### config.mk
export PLATFORM = ihp-sg13g2
export DESIGN_NAME = coffee_dispense_ctrl
export DESIGN_NICKNAME = d
export VERILOG_FILES = /design/src/rtl/coffee_dispense_ctrl.sv
export SDC_FILE = /design/constraint.sdc
export NUM_CORES = 1
export LEC_CHECK = 0
export CORE_MARGIN = 25
export CORE_UTILIZATION = 50
export DETAILED_ROUTE_END_ITERATION = 10
export DONT_BUFFER_PORTS = 1
export HOLD_SLACK_MARGIN = 0.05
export PLACE_DENSITY = 0.65
export SLEW_MARGIN = 20
export SYNTH_ARGS = -nofsm -noshare
export SYNTH_HDL_FRONTEND = slang
export SYNTH_SLANG_ARGS = --single-unit
### constraint.sdc
create_clock -name clk -period 2.05 [get_ports clk]
set_clock_uncertainty 0.1 [all_clocks]
set_input_delay 0.3075 -clock clk [delete_from_list [all_inputs] [get_ports clk]]
set_output_delay 0.3075 -clock clk [all_outputs]
set_load 0.01 [all_outputs]
### src/rtl/coffee_dispense_ctrl.sv
// coffee_dispense_ctrl
// Runs the dispensing sequence for one paid order: cup drop, wait for the cup,
// powder, then water/pump for a time set by the coffee type. While busy it
// holds one pending order. Cup loss or cup timeout latches a fault.
module coffee_dispense_ctrl #(
  parameter int CNT_W      = 8,
  parameter int CUP_CYC    = 4,
  parameter int CUP_TMO    = 20,
  parameter int POWDER_CYC = 8,
  parameter int WATER_BASE = 16,
  parameter int WATER_STEP = 8
) (
  input  logic       clk,
  input  logic       rst,
  input  logic       vend_req,
  input  logic [1:0] coffee_sel,
  input  logic       cup_present,
  input  logic       fault_clr,
  output logic       cup_drop,
  output logic       powder_motor,
  output logic       water_valve,
  output logic       pump_on,
  output logic       vend_done,
  output logic       vend_drop,
  output logic       busy,
  output logic       LED_Yellow,
  output logic       LED_Green,
  output logic       fault
);

  localparam logic [2:0] S_IDLE     = 3'd0;
  localparam logic [2:0] S_CUP      = 3'd1;
  localparam logic [2:0] S_WAIT_CUP = 3'd2;
  localparam logic [2:0] S_POWDER   = 3'd3;
  localparam logic [2:0] S_WATER    = 3'd4;
  localparam logic [2:0] S_DONE     = 3'd5;
  localparam logic [2:0] S_FAULT    = 3'd6;

  // The phase counter is loaded with (duration - 1) when a phase starts.
  localparam logic [CNT_W-1:0] CUP_LOAD    = CNT_W'(CUP_CYC - 1);
  localparam logic [CNT_W-1:0] TMO_LOAD    = CNT_W'(CUP_TMO - 1);
  localparam logic [CNT_W-1:0] POWDER_LOAD = CNT_W'(POWDER_CYC - 1);

  logic [2:0]       state_reg, state_next;
  logic [CNT_W-1:0] cnt_reg, cnt_next;
  logic [1:0]       cur_sel_reg, cur_sel_next;
  logic [1:0]       pend_sel_reg, pend_sel_next;
  logic             pend_valid_reg, pend_valid_next;
  logic             vend_drop_reg, vend_drop_next;

  logic [CNT_W+1:0] water_sum;
  logic [CNT_W-1:0] water_len;
  logic [CNT_W-1:0] water_load;
  logic [CNT_W-1:0] cnt_dec;

  // Water duration for the current order; two guard bits catch overflow so
  // the result can saturate instead of wrapping.
  always_comb begin
    water_sum  = (CNT_W+2)'(WATER_BASE)
               + (CNT_W+2)'(cur_sel_reg) * (CNT_W+2)'(WATER_STEP);
    water_len  = (|water_sum[CNT_W+1:CNT_W]) ? '1 : water_sum[CNT_W-1:0];
    water_load = (water_len == '0) ? '0 : water_len - CNT_W'(1);
    cnt_dec    = cnt_reg - CNT_W'(1);
  end

  // Next-state, phase counter, order selection and pending-slot logic.
  always_comb begin
    state_next      = state_reg;
    cnt_next        = cnt_reg;
    cur_sel_next    = cur_sel_reg;
    pend_sel_next   = pend_sel_reg;
    pend_valid_next = pend_valid_reg;
    vend_drop_next  = 1'b0;

    // Orders arriving while busy go to the single pending slot, or are
    // rejected when the slot is taken or the machine is faulted.
    if (vend_req && state_reg != S_IDLE) begin
      if (state_reg != S_FAULT && !pend_valid_reg) begin
        pend_valid_next = 1'b1;
        pend_sel_next   = coffee_sel;
      end else begin
        vend_drop_next  = 1'b1;
      end
    end

    case (state_reg)
      S_IDLE: begin
        if (vend_req) begin
          cur_sel_next = coffee_sel;
          state_next   = S_CUP;
          cnt_next     = CUP_LOAD;
        end
      end
      S_CUP: begin
        if (cnt_reg == '0) begin
          state_next = S_WAIT_CUP;
          cnt_next   = TMO_LOAD;
        end else begin
          cnt_next = cnt_dec;
        end
      end
      S_WAIT_CUP: begin
        if (cup_present) begin
          state_next = S_POWDER;
          cnt_next   = POWDER_LOAD;
        end else if (cnt_reg == '0) begin
          state_next = S_FAULT;
          cnt_next   = '0;
        end else begin
          cnt_next = cnt_dec;
        end
      end
      S_POWDER: begin
        if (!cup_present) begin
          state_next = S_FAULT;
          cnt_next   = '0;
        end else if (cnt_reg == '0) begin
          state_next = S_WATER;
          cnt_next   = water_load;
        end else begin
          cnt_next = cnt_dec;
        end
      end
      S_WATER: begin
        if (!cup_present) begin
          state_next = S_FAULT;
          cnt_next   = '0;
        end else if (cnt_reg == '0) begin
          state_next = S_DONE;
          cnt_next   = '0;
        end else begin
          cnt_next = cnt_dec;
        end
      end
      S_DONE: begin
        // A request arriving in this very cycle is treated as if it had been
        // latched in the slot, so it starts straight away.
        if (pend_valid_reg) begin
          cur_sel_next    = pend_sel_reg;
          pend_valid_next = 1'b0;
          state_next      = S_CUP;
          cnt_next        = CUP_LOAD;
        end else if (vend_req) begin
          cur_sel_next    = coffee_sel;
          pend_valid_next = 1'b0;
          state_next      = S_CUP;
          cnt_next        = CUP_LOAD;
        end else begin
          state_next = S_IDLE;
        end
      end
      S_FAULT: begin
        if (fault_clr) begin
          state_next = S_IDLE;
        end
      end
      default: begin
        state_next = S_IDLE;
        cnt_next   = '0;
      end
    endcase

    // Any entry into FAULT discards the queued order as well.
    if (state_next == S_FAULT && state_reg != S_FAULT) begin
      pend_valid_next = 1'b0;
    end
  end

  // State registers with synchronous reset.
  always_ff @(posedge clk) begin
    if (rst) begin
      state_reg      <= S_IDLE;
      cnt_reg        <= '0;
      cur_sel_reg    <= 2'd0;
      pend_sel_reg   <= 2'd0;
      pend_valid_reg <= 1'b0;
      vend_drop_reg  <= 1'b0;
    end else begin
      state_reg      <= state_next;
      cnt_reg        <= cnt_next;
      cur_sel_reg    <= cur_sel_next;
      pend_sel_reg   <= pend_sel_next;
      pend_valid_reg <= pend_valid_next;
      vend_drop_reg  <= vend_drop_next;
    end
  end

  // Moore outputs decoded from the registered state.
  always_comb begin
    cup_drop     = (state_reg == S_CUP);
    powder_motor = (state_reg == S_POWDER);
    water_valve  = (state_reg == S_WATER);
    pump_on      = (state_reg == S_WATER);
    vend_done    = (state_reg == S_DONE);
    busy         = (state_reg != S_IDLE) && (state_reg != S_FAULT);
    LED_Yellow   = busy;
    LED_Green    = (state_reg == S_IDLE);
    fault        = (state_reg == S_FAULT);
    vend_drop    = vend_drop_reg;
  end

endmodule

Yosys cells after proc, flatten, opt, wreduce, memory -nomap -nowiden
Cells that the tools add are included.
- add/sub/neg operators: 3
- equality and inequality tests: 8
- multiplexer cells: 32
- bitwise gates (word level): 1
- reductions and logical operators: 14
- operators by type and width (cell ; number):
    $mux W8 ; 10
    $pmux W8 S7 ; 1
    $mux W3 ; 9
    $pmux W3 S7 ; 1
    $logic_not A8 Y1 ; 2
    $sub A8 B1 Y8 const B ; 2
    $eq A3 B3 Y1 const B ; 4
    $mux W1 ; 8
    $add A5 B5 Y6 const A ; 1
    $eq A3 B2 Y1 const B ; 2
    $logic_and A1 B1 Y1 ; 4
    $mux W2 ; 2
    $pmux W2 S2 ; 1
    $reduce_or A2 Y1 ; 2
    $eq A3 B1 Y1 const B ; 1
    $logic_not A3 Y1 ; 1
    $ne A3 B3 Y1 const B ; 1
    $reduce_bool A3 Y1 ; 1
    $reduce_and A2 Y1 ; 1
    $reduce_bool A2 Y1 ; 1
    $reduce_or A2 Y1 const A ; 1
    $logic_not A1 Y1 ; 1
    $not A1 Y1 ; 1
- register bits after elaboration: 17
- output and inout port bits: 10

Depth between registers and ports, before layout
Gate-level depths: netlist of the first run.
- depth after elaboration: 7
- mapped depth: 8
- depth with buffers taken out: 7

Least setup slack after synthesis of the first run
Ideal clock, no wire load.
- path type: register to register
- from: register cnt_reg[0]
- to: register cnt_reg[6]
- data arrival time: 0.986 ns
- path slack: 0.826 ns
- cell stages (with the launch flop): 6
- cell sequence: dfrbpq_1 -> nor4_2 -> nand2b_2 -> or3_1 -> or2_1 -> a221oi_1
- cells in the longest elaborated chain, start to end: 4
- ends and longest elaborated chain (element ; line ; text):
    start, declared ; 45 ; logic [CNT_W-1:0] cnt_reg, cnt_next;
    start signal, assigned ; 180 ; cnt_reg <= cnt_next;
    $sub A8 B1 Y8 / $logic_not A8 Y1 (equally long branches) ; -- ;
    $mux W8, on equally long branches ; 106, 128, 117 ;
    $mux W8, on equally long branches ; 125, 103, 114 ;
    $pmux W8 S7 (*) ; 86 ; case (state_reg)
Mark *: on every way between the ends. The rest lies on a longest branch, timed or not.
A chain may end at the register's enable or synchronous reset.

Worst setup path after layout of the first run
- from: register state_reg[0]
- to: output LED_Yellow
- cells in the longest elaborated chain, start to end: 2
- ends and longest elaborated chain (element ; line ; text):
    start, declared ; 44 ; logic [2:0] state_reg, state_next;
    start signal, assigned ; 179 ; state_reg <= state_next;
    $ne A3 B3 Y1 / $reduce_bool A3 Y1 (equally long branches) ; 195 ; busy = (state_reg != S_IDLE) && (state_reg != S_FAULT);
    $logic_and A1 B1 Y1 (*) ; 195 ;
    end, declared ; 26 ; output logic LED_Yellow,
Marked as above.

==> impl_metrics.py, run 1 <==
metrics = {
    "status": {
        "status": "complete, but fails checks",
        "violations": "max-fanout violations",
    },
    "power": {
        "clock_power_share_pct": 9.1,
        "seq_power_share_pct": 42.2,
        "switching_share_pct": 37.1,
        "combinationalPowerShare_pct": 48.7,
        "p_leak_uw": 0.124,
        "p_per_area_nw_per_um2": 589,
        "switching_power_uw": 541,
        "cell_internal_pwr_uw": 919,
        "peakVddDrop_mv": 5.66,
    },
    "clocking": {
        "clkTransAtPathRegs_ps": 60,
        "cts_tree": "built",
        "htreeDepth": 2,
        "clock_sinks": 17,
        "cts_buffers": 5,
        "ctsRootBufferMaster": "buf_2",
        "cts_setup_buffers": 0,
        "cts_buffer_depth": 2,
        "clk_latency_ps": 190,
    },
    "logic_synthesis": {
        "synth.top_cell.area_share_pct": 35.8,
        "synth_area_leader_cell": "dfrbpq_1",
        "syn_area_per_cell_um2": 13.9,
        "synth.top_cells.by_area": "dfrbpq_1, a21oi_1, nor2_1",
        "yosys_warnings": 1,
        "syn_area_um2": 2320,
        "syn_inst": 167,
        "ys_seq_area_share_pct": 35.8,
        "synth-seq-cells": 17,
        "yosysUniqueCellTypes": 33,
        "synth_flop_cell": "dfrbpq_1",
    },
    "critical_path": {
        "rrSetupSlack_ps": 620,
        "critPathRequiredTime_ps": 1640,
        "start_kind": "flop",
        "crit_arrival_ps": 1130,
        "r2r_end": "pend_sel_reg[0]",
        "r2r_cells": 7,
        "setup.worst_path.start": "state_reg[0]",
        "path_max_fanout": 8,
        "cp-end-kind": "output port",
        "r2r_start": "state_reg[0]",
        "worstSetupPathType": "reg -> out",
        "crit_path_end": "LED_Yellow",
    },
    "drt": {
        "drt-total-wl_mm": 4.32,
        "wl_per_cell_um": 22.8,
        "vias_per_cell": 6.10,
        "ant_nets": 0,
        "vias": 1152,
        "drt_first_pass_iters": 4,
        "drt_iter0_markers": 154,
        "drc_errors": 0,
    },
    "die": {
        "initial_core_util_pct": 53.4,
        "fp.dieArea_um2": 14000,
        "core_um2": 4350,
        "die_height_um": 118,
        "rows": 17,
        "ios": 17,
        "n_tap_cell": 0,
        "die_width_um": 118,
    },
    "timing": {
        "rsz0062_at_grt": "false",
        "drv_fanout": 1,
        "fin_crit_sh_pct": 75.0,
        "min_period_ps": 1540,
        "fin_tns_setup_ps": 0,
        "hold_viol": 0,
        "tightest_slew_ps": 367,
        "fmaxAchievable_mhz": 651,
        "setup_violations": 0,
        "slew_headroom_pct": 85.4,
        "whs_ps": 98.7,
        "drv_slew": 0,
    },
    "global_routing": {
        "grt_use_total_pct": 4.49,
        "grt_antenna_before_repair": 0,
        "grt_pass1_vias": 1128,
        "grt_max_degree": 18,
        "grt_pass1_wl_mm": 6.98,
        "grt_overflow_total": 0,
    },
    "placement": {
        "io_buffers": 0,
        "gp_congestion": 0.507,
        "place_hpwl_mm": 3.35,
        "post_dp_cell_area_um2": 2380,
    },
    "finish": {
        "multi_input_area_um2": 1320,
        "finalNetCount": 195,
        "register_area_um2": 833,
        "drive_above_1_share_pct": 6.88,
        "syn_to_final_growth_pct": 6.64,
        "largest_reg_flops": 8,
        "diodes": 0,
        "nFillCells": 253,
        "fin_area_um2": 2480,
    },
    "job": {
        "cap_violations": 0,
    },
    "min_path": {
        "hold_depth": 1,
        "hold_path_class": "in -> reg",
    },
}
kinds of logic (layout without fill, tap and decap cells):
logic type             count (synthesis)  in the layout  synth area share (%)
buffers and inverters                 21             27                  6.95
multiplexers                           7              7                  5.54
flip-flops                            17             17                  35.8
AO/OA/AOI/OAI                         47             47                  21.3
other                                  1             17                 0.312
XOR/XNOR                               3              3                  1.87
AND/OR/NAND/NOR                       71             71                  28.2
metal layers:
metal   part of all wire (%)  up-vias  wire [um]  GRT usage (%)
Metal1                     -      613          -              -
Metal2                    51      509       2190           11.2
Metal3                    45       30       1930           6.84
Metal4                   4.7        0        202          0.468
Metal5                     0        -          0              0
worst min-delay path by stage:
stage / end / startpoint / slack [ps]
after detailed placement: cur_sel_reg[1] / pend_sel_reg[1] / 200
final: vend_drop / rst / 100
after global placement: cur_sel_reg[1] / pend_sel_reg[1] / 190
after global routing: vend_drop / rst / 80
after CTS: cnt_reg[0] / rst / 50
after floorplan: cur_sel_reg[0] / pend_sel_reg[0] / 180
power by group through the flow:
stage                     sequential [uW]  combinational [uW]  clock (uW)
after global placement                621                 699           0
after global routing                  626                 789         155
final                                 616                 712         133
after CTS                             616                 704         140
after detailed placement              625                 700           0
after floorplan                       601                 592           0
Yosys cell counts, types with 7 or more instances:
library cell and number:
nor2_1 20, a21oi_1 17, dfrbpq_1 17, o21ai_1 11
inv_1 10, nor2b_1 9, a21o_1 7
final cells by class:
cell class | instances | share of cell area, %
clock buffer | 5 | 1.83
clock inverter | 3 | 0.659
inverter | 11 | 2.49
multi-input combinational | 128 | 53.4
sequential | 17 | 33.6
tie | 17 | 4.98
timing repair buffer | 8 | 3.07
worst max-delay path, stage by stage (launching register included):
cell	delay [ps]
dfrbpq_1	210
buf_1	140
buf_1	150
nor2b_1	180
a21oi_1	130
buf_1	130
through the flow:
stage          setup WS (ps)  power [uW]  utilization (%)  cells
2_1_floorplan            826        1190                -    183
3_3_place_gp             660        1320             54.8    179
3_5_place_dp             658        1320             54.8    179
4_1_cts                  501        1460             56.2    187
5_1_grt                  362        1570             57.0    189
6_report                 513        1460             57.0    189
repair_timing:
item	in CTS	in global routing
hold buffers	0	2
hold endpoints to repair	0	13
gates resized for setup	0	0
cell usage in the layout (no fill, tap or decap), types with 3 or more instances in the layout:
master,n
nor2_1,20
a21oi_1,17
dfrbpq_1,17
tiehi,17
inv_1,13
o21ai_1,11
nor2b_1,9
a21o_1,7
nand2_1,6
and2_1,6
a22oi_1,6
or2_1,6
a221oi_1,6
mux2_1,6
buf_1,6
nand2b_1,5
buf_2,5
nand3_1,4
nor3_1,3
No activity file was read; power rests on OpenSTA's default activity.
==> run 2: changes to the inputs <==
==> constraint.sdc (replaced) <==
create_clock -name clk -period 1.5 [get_ports clk]
set_clock_uncertainty 0.1 [all_clocks]
set_input_delay 0.225 -clock clk [delete_from_list [all_inputs] [get_ports clk]]
set_output_delay 0.225 -clock clk [all_outputs]
set_load 0.01 [all_outputs]
==> run 2 against run 1 <==
The flow now finishes without violations. Sequential share of layout area down 1.1 points. Sequential cell count unchanged. Cell count grew 5.3%. Largest cell class unchanged. Critical path depth up 1. Design area is 3.7% higher. Power grew 42%. Hold slack better by 2.9 ps. Critical path type is now reg -> reg. Clock power is 47% higher. Worst setup slack got worse by 390 ps. Clock-buffer cell count unchanged. Via count rose by 4.2%.
==> impl_metrics.py, run 2 (synthesis gave the netlist of run 1 again) <==
metrics = {
    "timing": {
        "min_period_ps": 1380,
        "drv_slew": 0,
        "tightest_slew_ps": 260,
        "slew_headroom_pct": 89.6,
        "rsz0062_at_grt": "false",
        "drv_fanout": 0,
        "fin_crit_sh_pct": 91.8,
        "fmaxAchievable_mhz": 726,
        "setup_violations": 0,
        "hold_viol": 0,
        "fin_tns_setup_ps": 0,
        "fin_ws_ps": 123,
    },
    "die": {
        "n_tap_cell": 0,
        "core_um2": 4350,
        "ios": 17,
        "rows": 17,
        "initial_core_util_pct": 53.4,
        "die_height_um": 118,
        "die_width_um": 118,
        "fp.dieArea_um2": 14000,
    },
    "power": {
        "peakVddDrop_mv": 5.50,
        "p_leak_uw": 0.117,
        "p_per_area_nw_per_um2": 810,
        "power.total_uw": 2080,
    },
    "critical_path": {
        "crit_family": "compound AO/OA/AOI/OAI gates",
        "critPathSlowestCell": "dfrbpq_1",
        "crit_arrival_ps": 1340,
        "r2r_end": "cnt_reg[6]",
        "worstSetupPathType": "reg -> reg",
        "cp_cell_sequence": "buf_1, nand2b_2, o21ai_1, a22oi_1, or2_2, a221oi_1",
        "r2r_cells": 6,
        "critPathRequiredTime_ps": 1460,
        "r2r_start": "state_reg[1]",
        "cp-end-kind": "flop",
        "rrSetupSlack_ps": 120,
        "start_kind": "flop",
        "path_max_fanout": 7,
        "crit_path_max_incr_delay_ps": 280,
        "cp.buffers_inverters": 1,
    },
    "min_path": {
        "hold_path_class": "in -> reg",
        "min-delay-start": "vend_req",
        "hold_depth": 3,
        "holdPathEnd": "pend_valid_reg",
    },
    "drt": {
        "vias_per_cell": 6.03,
        "ant_nets": 0,
        "drt-total-wl_mm": 4.66,
        "wl_metal4_um": 129,
        "drt_first_pass_iters": 4,
        "vias": 1200,
        "wl_per_cell_um": 23.4,
        "drc_errors": 0,
        "drt_iter0_markers": 61,
        "wl_metal3_mm": 2.00,
        "wl_metal2_mm": 2.53,
    },
    "clocking": {
        "clock_sinks": 17,
        "clkTransAtPathRegs_ps": 70,
        "ctsRootBufferMaster": "buf_2",
        "cts_tree": "built",
        "clk_latency_ps": 210,
        "cts_buffer_depth": 2,
        "cts_buffers": 5,
        "htreeDepth": 2,
    },
    "global_routing": {
        "metal4_usage_pct": 0.0668,
        "grt_pass1_wl_mm": 7.62,
        "grt_use_total_pct": 4.91,
        "gr-max-usage-layer": "Metal2",
        "use_metal3_pct": 7.76,
        "grt_antenna_before_repair": 0,
        "grt_pass1_vias": 1232,
        "grt_max_degree": 18,
        "grtUsagemetal2_pct": 12.4,
        "grt_overflow_total": 0,
    },
    "finish": {
        "final_common_cell": "nor2_1",
        "largest_reg_flops": 8,
        "drive_above_1_share_pct": 10.1,
        "finalNetCount": 205,
        "fin_area_um2": 2570,
        "final_util_pct": 59.1,
        "syn_to_final_growth_pct": 10.5,
        "mostFrequentLayoutCells": "nor2_1, a21oi_1, tiehi, dfrbpq_1, buf_1",
        "diodes": 0,
    },
    "placement": {
        "place_hpwl_mm": 3.55,
        "gp_congestion": 0.513,
        "dp_slack_ps": 150,
        "post_dp_cell_area_um2": 2420,
        "io_buffers": 0,
    },
    "status": {
        "status": "finished, final reports clean",
    },
    "job": {
        "cap_violations": 0,
    },
}
[run 2: metal layers]
layer,vias to the layer above,share of wire [%]
Metal1,636,-
Metal2,537,54
Metal3,27,43
Metal4,0,2.8
Metal5,-,0
[run 2: layout make-up]
type / instances / area, um2
tie cells: 17 / 123
clock buffers: 5 / 45.4
flip-flops and latches: 17 / 835
multi-input cells: 128 / 1330
repair buffers: 18 / 152
fillers: 257 / 1780
inverters: 11 / 63.5
clock inverters: 3 / 16.3
[run 2: how the worst max path moves through the flow]
stage / cells past startpoint / end / slack (ps) / from
after detailed placement: 5 / cnt_reg[6] / 150 / cnt_reg[0]
after CTS: 5 / LED_Yellow / 40 / state_reg[1]
after global placement: 7 / pend_sel_reg[1] / 190 / state_reg[2]
after floorplan: 5 / cnt_reg[6] / 280 / cnt_reg[0]
final: 6 / cnt_reg[6] / 120 / state_reg[1]
after global routing: 6 / cnt_reg[6] / 10 / state_reg[1]
[run 2: worst reg2reg max path: cells and delay by family (launching register included)]
kind,cells,stage delay (ps)
compound gates,3,420
buf+inv,1,140
flops,1,280
simple gates,2,300
[run 2: power by group]
group	total, uW	internal [uW]	switching (uW)
clock network	196	72.5	124
logic	1030	462	571
registers	851	760	91.2
total	2080	1290	786
[run 2: what timing repair did]
item / 4_1_cts / 5_1_grt
setup endpoints to repair: 0 / 4
hold buffers: 2 / 0
gates resized for setup: 0 / 5
endpoints found under the hold margin: 17 / 0
setup buffers: 0 / 3
[run 2: through the flow]
step           cells  hold slack, ps
3_5_place_dp     184             188
4_1_cts          194            98.5
5_1_grt          199            78.3
6_report         199             102
2_1_floorplan    183             183
3_3_place_gp     184             187
==> run 3: changes to the inputs <==
--- a/config.mk
+++ b/config.mk
@@ -5,7 +5,6 @@
 export SDC_FILE = /design/constraint.sdc
 export NUM_CORES = 1
 export LEC_CHECK = 0
-export CORE_MARGIN = 25
 export CORE_UTILIZATION = 50
 export DETAILED_ROUTE_END_ITERATION = 10
 export DONT_BUFFER_PORTS = 1
==> run 3 against run 2 <==
Fmax rose by 2.1%. First-iteration DRC count rose by 66%. Highest routed layer unchanged. Hold slack improved by 19 ps. Critical endpoint unchanged. Clock-buffer cell count stayed put. Sequential cell count is the same. Wire length shrank 7.3%. Combinational power fell by 4%. Cell count decreased by 1.5%. Worst setup slack improved by 28 ps. Via count is 1.8% lower. Utilization shrank 0.63 points. Clock power fell by 5%.
==> impl_metrics.py, run 3 (synthesis gave the netlist of run 1 again) <==
metrics = {
    "die": {
        "die_width_um": 103,
        "initial_core_util_pct": 53.4,
        "fp.dieArea_um2": 10600,
        "rows": 17,
        "core_um2": 4350,
        "die_height_um": 103,
        "ios": 17,
        "n_tap_cell": 0,
    },
    "timing": {
        "setup_violations": 0,
        "rsz0062_at_grt": "false",
        "fmaxAchievable_mhz": 741,
        "tightest_slew_ps": 314,
        "drv_fanout": 0,
        "drv_slew": 0,
        "hold_viol": 0,
        "fin_tns_setup_ps": 0,
        "slew_headroom_pct": 87.5,
        "min_period_ps": 1350,
        "fin_crit_sh_pct": 89.9,
    },
    "critical_path": {
        "critPathSlowestCell": "nor4_2",
        "path_max_fanout": 7,
        "crit_arrival_ps": 1310,
        "cp_cell_sequence": "nor4_2, nand2b_2, or3_1, or2_1, a221oi_1",
        "start_kind": "flop",
        "cp-end-kind": "flop",
        "worstSetupPathType": "reg -> reg",
        "critPathRequiredTime_ps": 1460,
        "r2r_cells": 5,
        "crit_path_max_incr_delay_ps": 310,
    },
    "clocking": {
        "htreeDepth": 2,
        "clk_latency_ps": 200,
        "cts_buffer_depth": 2,
        "clock_sinks": 17,
        "clkTransAtPathRegs_ps": 60,
        "ctsRootBufferMaster": "buf_2",
        "cts_tree": "built",
        "cts_buffers": 5,
    },
    "finish": {
        "final_common_cell": "nor2_1",
        "diodes": 0,
        "final_util_pct": 58.4,
        "final_cells": 196,
        "drive_above_1_share_pct": 9.18,
        "finalNetCount": 202,
        "fin_area_um2": 2540,
        "largest_reg_flops": 8,
        "mostFrequentLayoutCells": "nor2_1, a21oi_1, tiehi, dfrbpq_1, inv_1",
        "syn_to_final_growth_pct": 9.37,
    },
    "drt": {
        "vias": 1178,
        "drt_first_pass_iters": 4,
        "drt_iter0_markers": 101,
        "ant_nets": 0,
        "drc_errors": 0,
        "drt-total-wl_mm": 4.32,
        "wl_per_cell_um": 22.1,
        "vias_per_cell": 6.01,
    },
    "global_routing": {
        "grt_overflow_total": 0,
        "grt_max_degree": 18,
        "grt_use_total_pct": 6.32,
        "grt_antenna_before_repair": 0,
        "grt_pass1_wl_mm": 7.29,
        "grt_pass1_vias": 1229,
    },
    "placement": {
        "io_buffers": 0,
        "place_hpwl_mm": 3.27,
        "gp_congestion": 0.511,
        "post_dp_cell_area_um2": 2420,
        "dp.cells": 184,
    },
    "power": {
        "power.total_uw": 2030,
        "p_leak_uw": 0.122,
        "p_per_area_nw_per_um2": 800,
        "peakVddDrop_mv": 4.73,
    },
    "min_path": {
        "hold_depth": 3,
        "hold_path_class": "in -> reg",
    },
    "job": {
        "cap_violations": 0,
    },
    "status": {
        "status": "finished, final reports clean",
    },
}
[run 3: changes by cell type in the layout (fill, tap and decap cells not counted), sizes merged]
| cell | previous run | this run |
|---|---|---|
| buf | 21 | 18 |
[run 3: worst paths after layout]
path / endpoint / slack (ps) / startpoint
max: cnt_reg[6] / 150 / cnt_reg[1]
max reg2reg: cnt_reg[6] / 150 / cnt_reg[1]
min: pend_valid_reg / 120 / vend_req
min reg2reg: cur_sel_reg[1] / 210 / pend_sel_reg[1]
[run 3: worst max-delay path: cells and delay by family, from the launching register on]
| family | cells | cell delay (ps) |
|---|---|---|
| AOI/OAI and AO/OA | 1 | 130 |
| and+or+nand+nor | 4 | 750 |
| DFF | 1 | 230 |
[run 3: per-layer routing]
metal	GRT usage [%]	vias up	routed length, um
Metal5	0	-	0
Metal4	0.551	0	158
Metal3	9.51	27	1890
Metal2	16.2	522	2280
Metal1	-	629	-
[run 3: what timing repair did]
item,in CTS,in global routing
endpoints found under the setup margin,0,9
gates resized for setup,0,5
setup buffers,0,0
hold buffers,2,0
endpoints found under the hold margin,17,0
[run 3: area by class of cell]
type | count | area, um2
Clock buffer | 5 | 45.4
Clock inverter | 3 | 16.3
Fill cell | 244 | 1810
Inverter | 11 | 61.7
Multi-Input combinational cell | 128 | 1330
Sequential cell | 17 | 835
Tie cell | 17 | 123
Timing Repair Buffer | 15 | 131
[run 3: power breakdown]
part	switching (uW)	internal, uW	total (uW)
Clock	114	72.4	187
Combinational	547	445	992
Sequential	94.4	760	855
Total	755	1280	2030
[run 3: per-stage QoR]
| stage | worst slack (ps) | hold WS [ps] |
|---|---|---|
| 2_1_floorplan | 276 | 183 |
| 3_3_place_gp | 193 | 188 |
| 3_5_place_dp | 168 | 188 |
| 4_1_cts | 82.2 | 118 |
| 5_1_grt | 23.8 | 94.5 |
| 6_report | 151 | 120 |
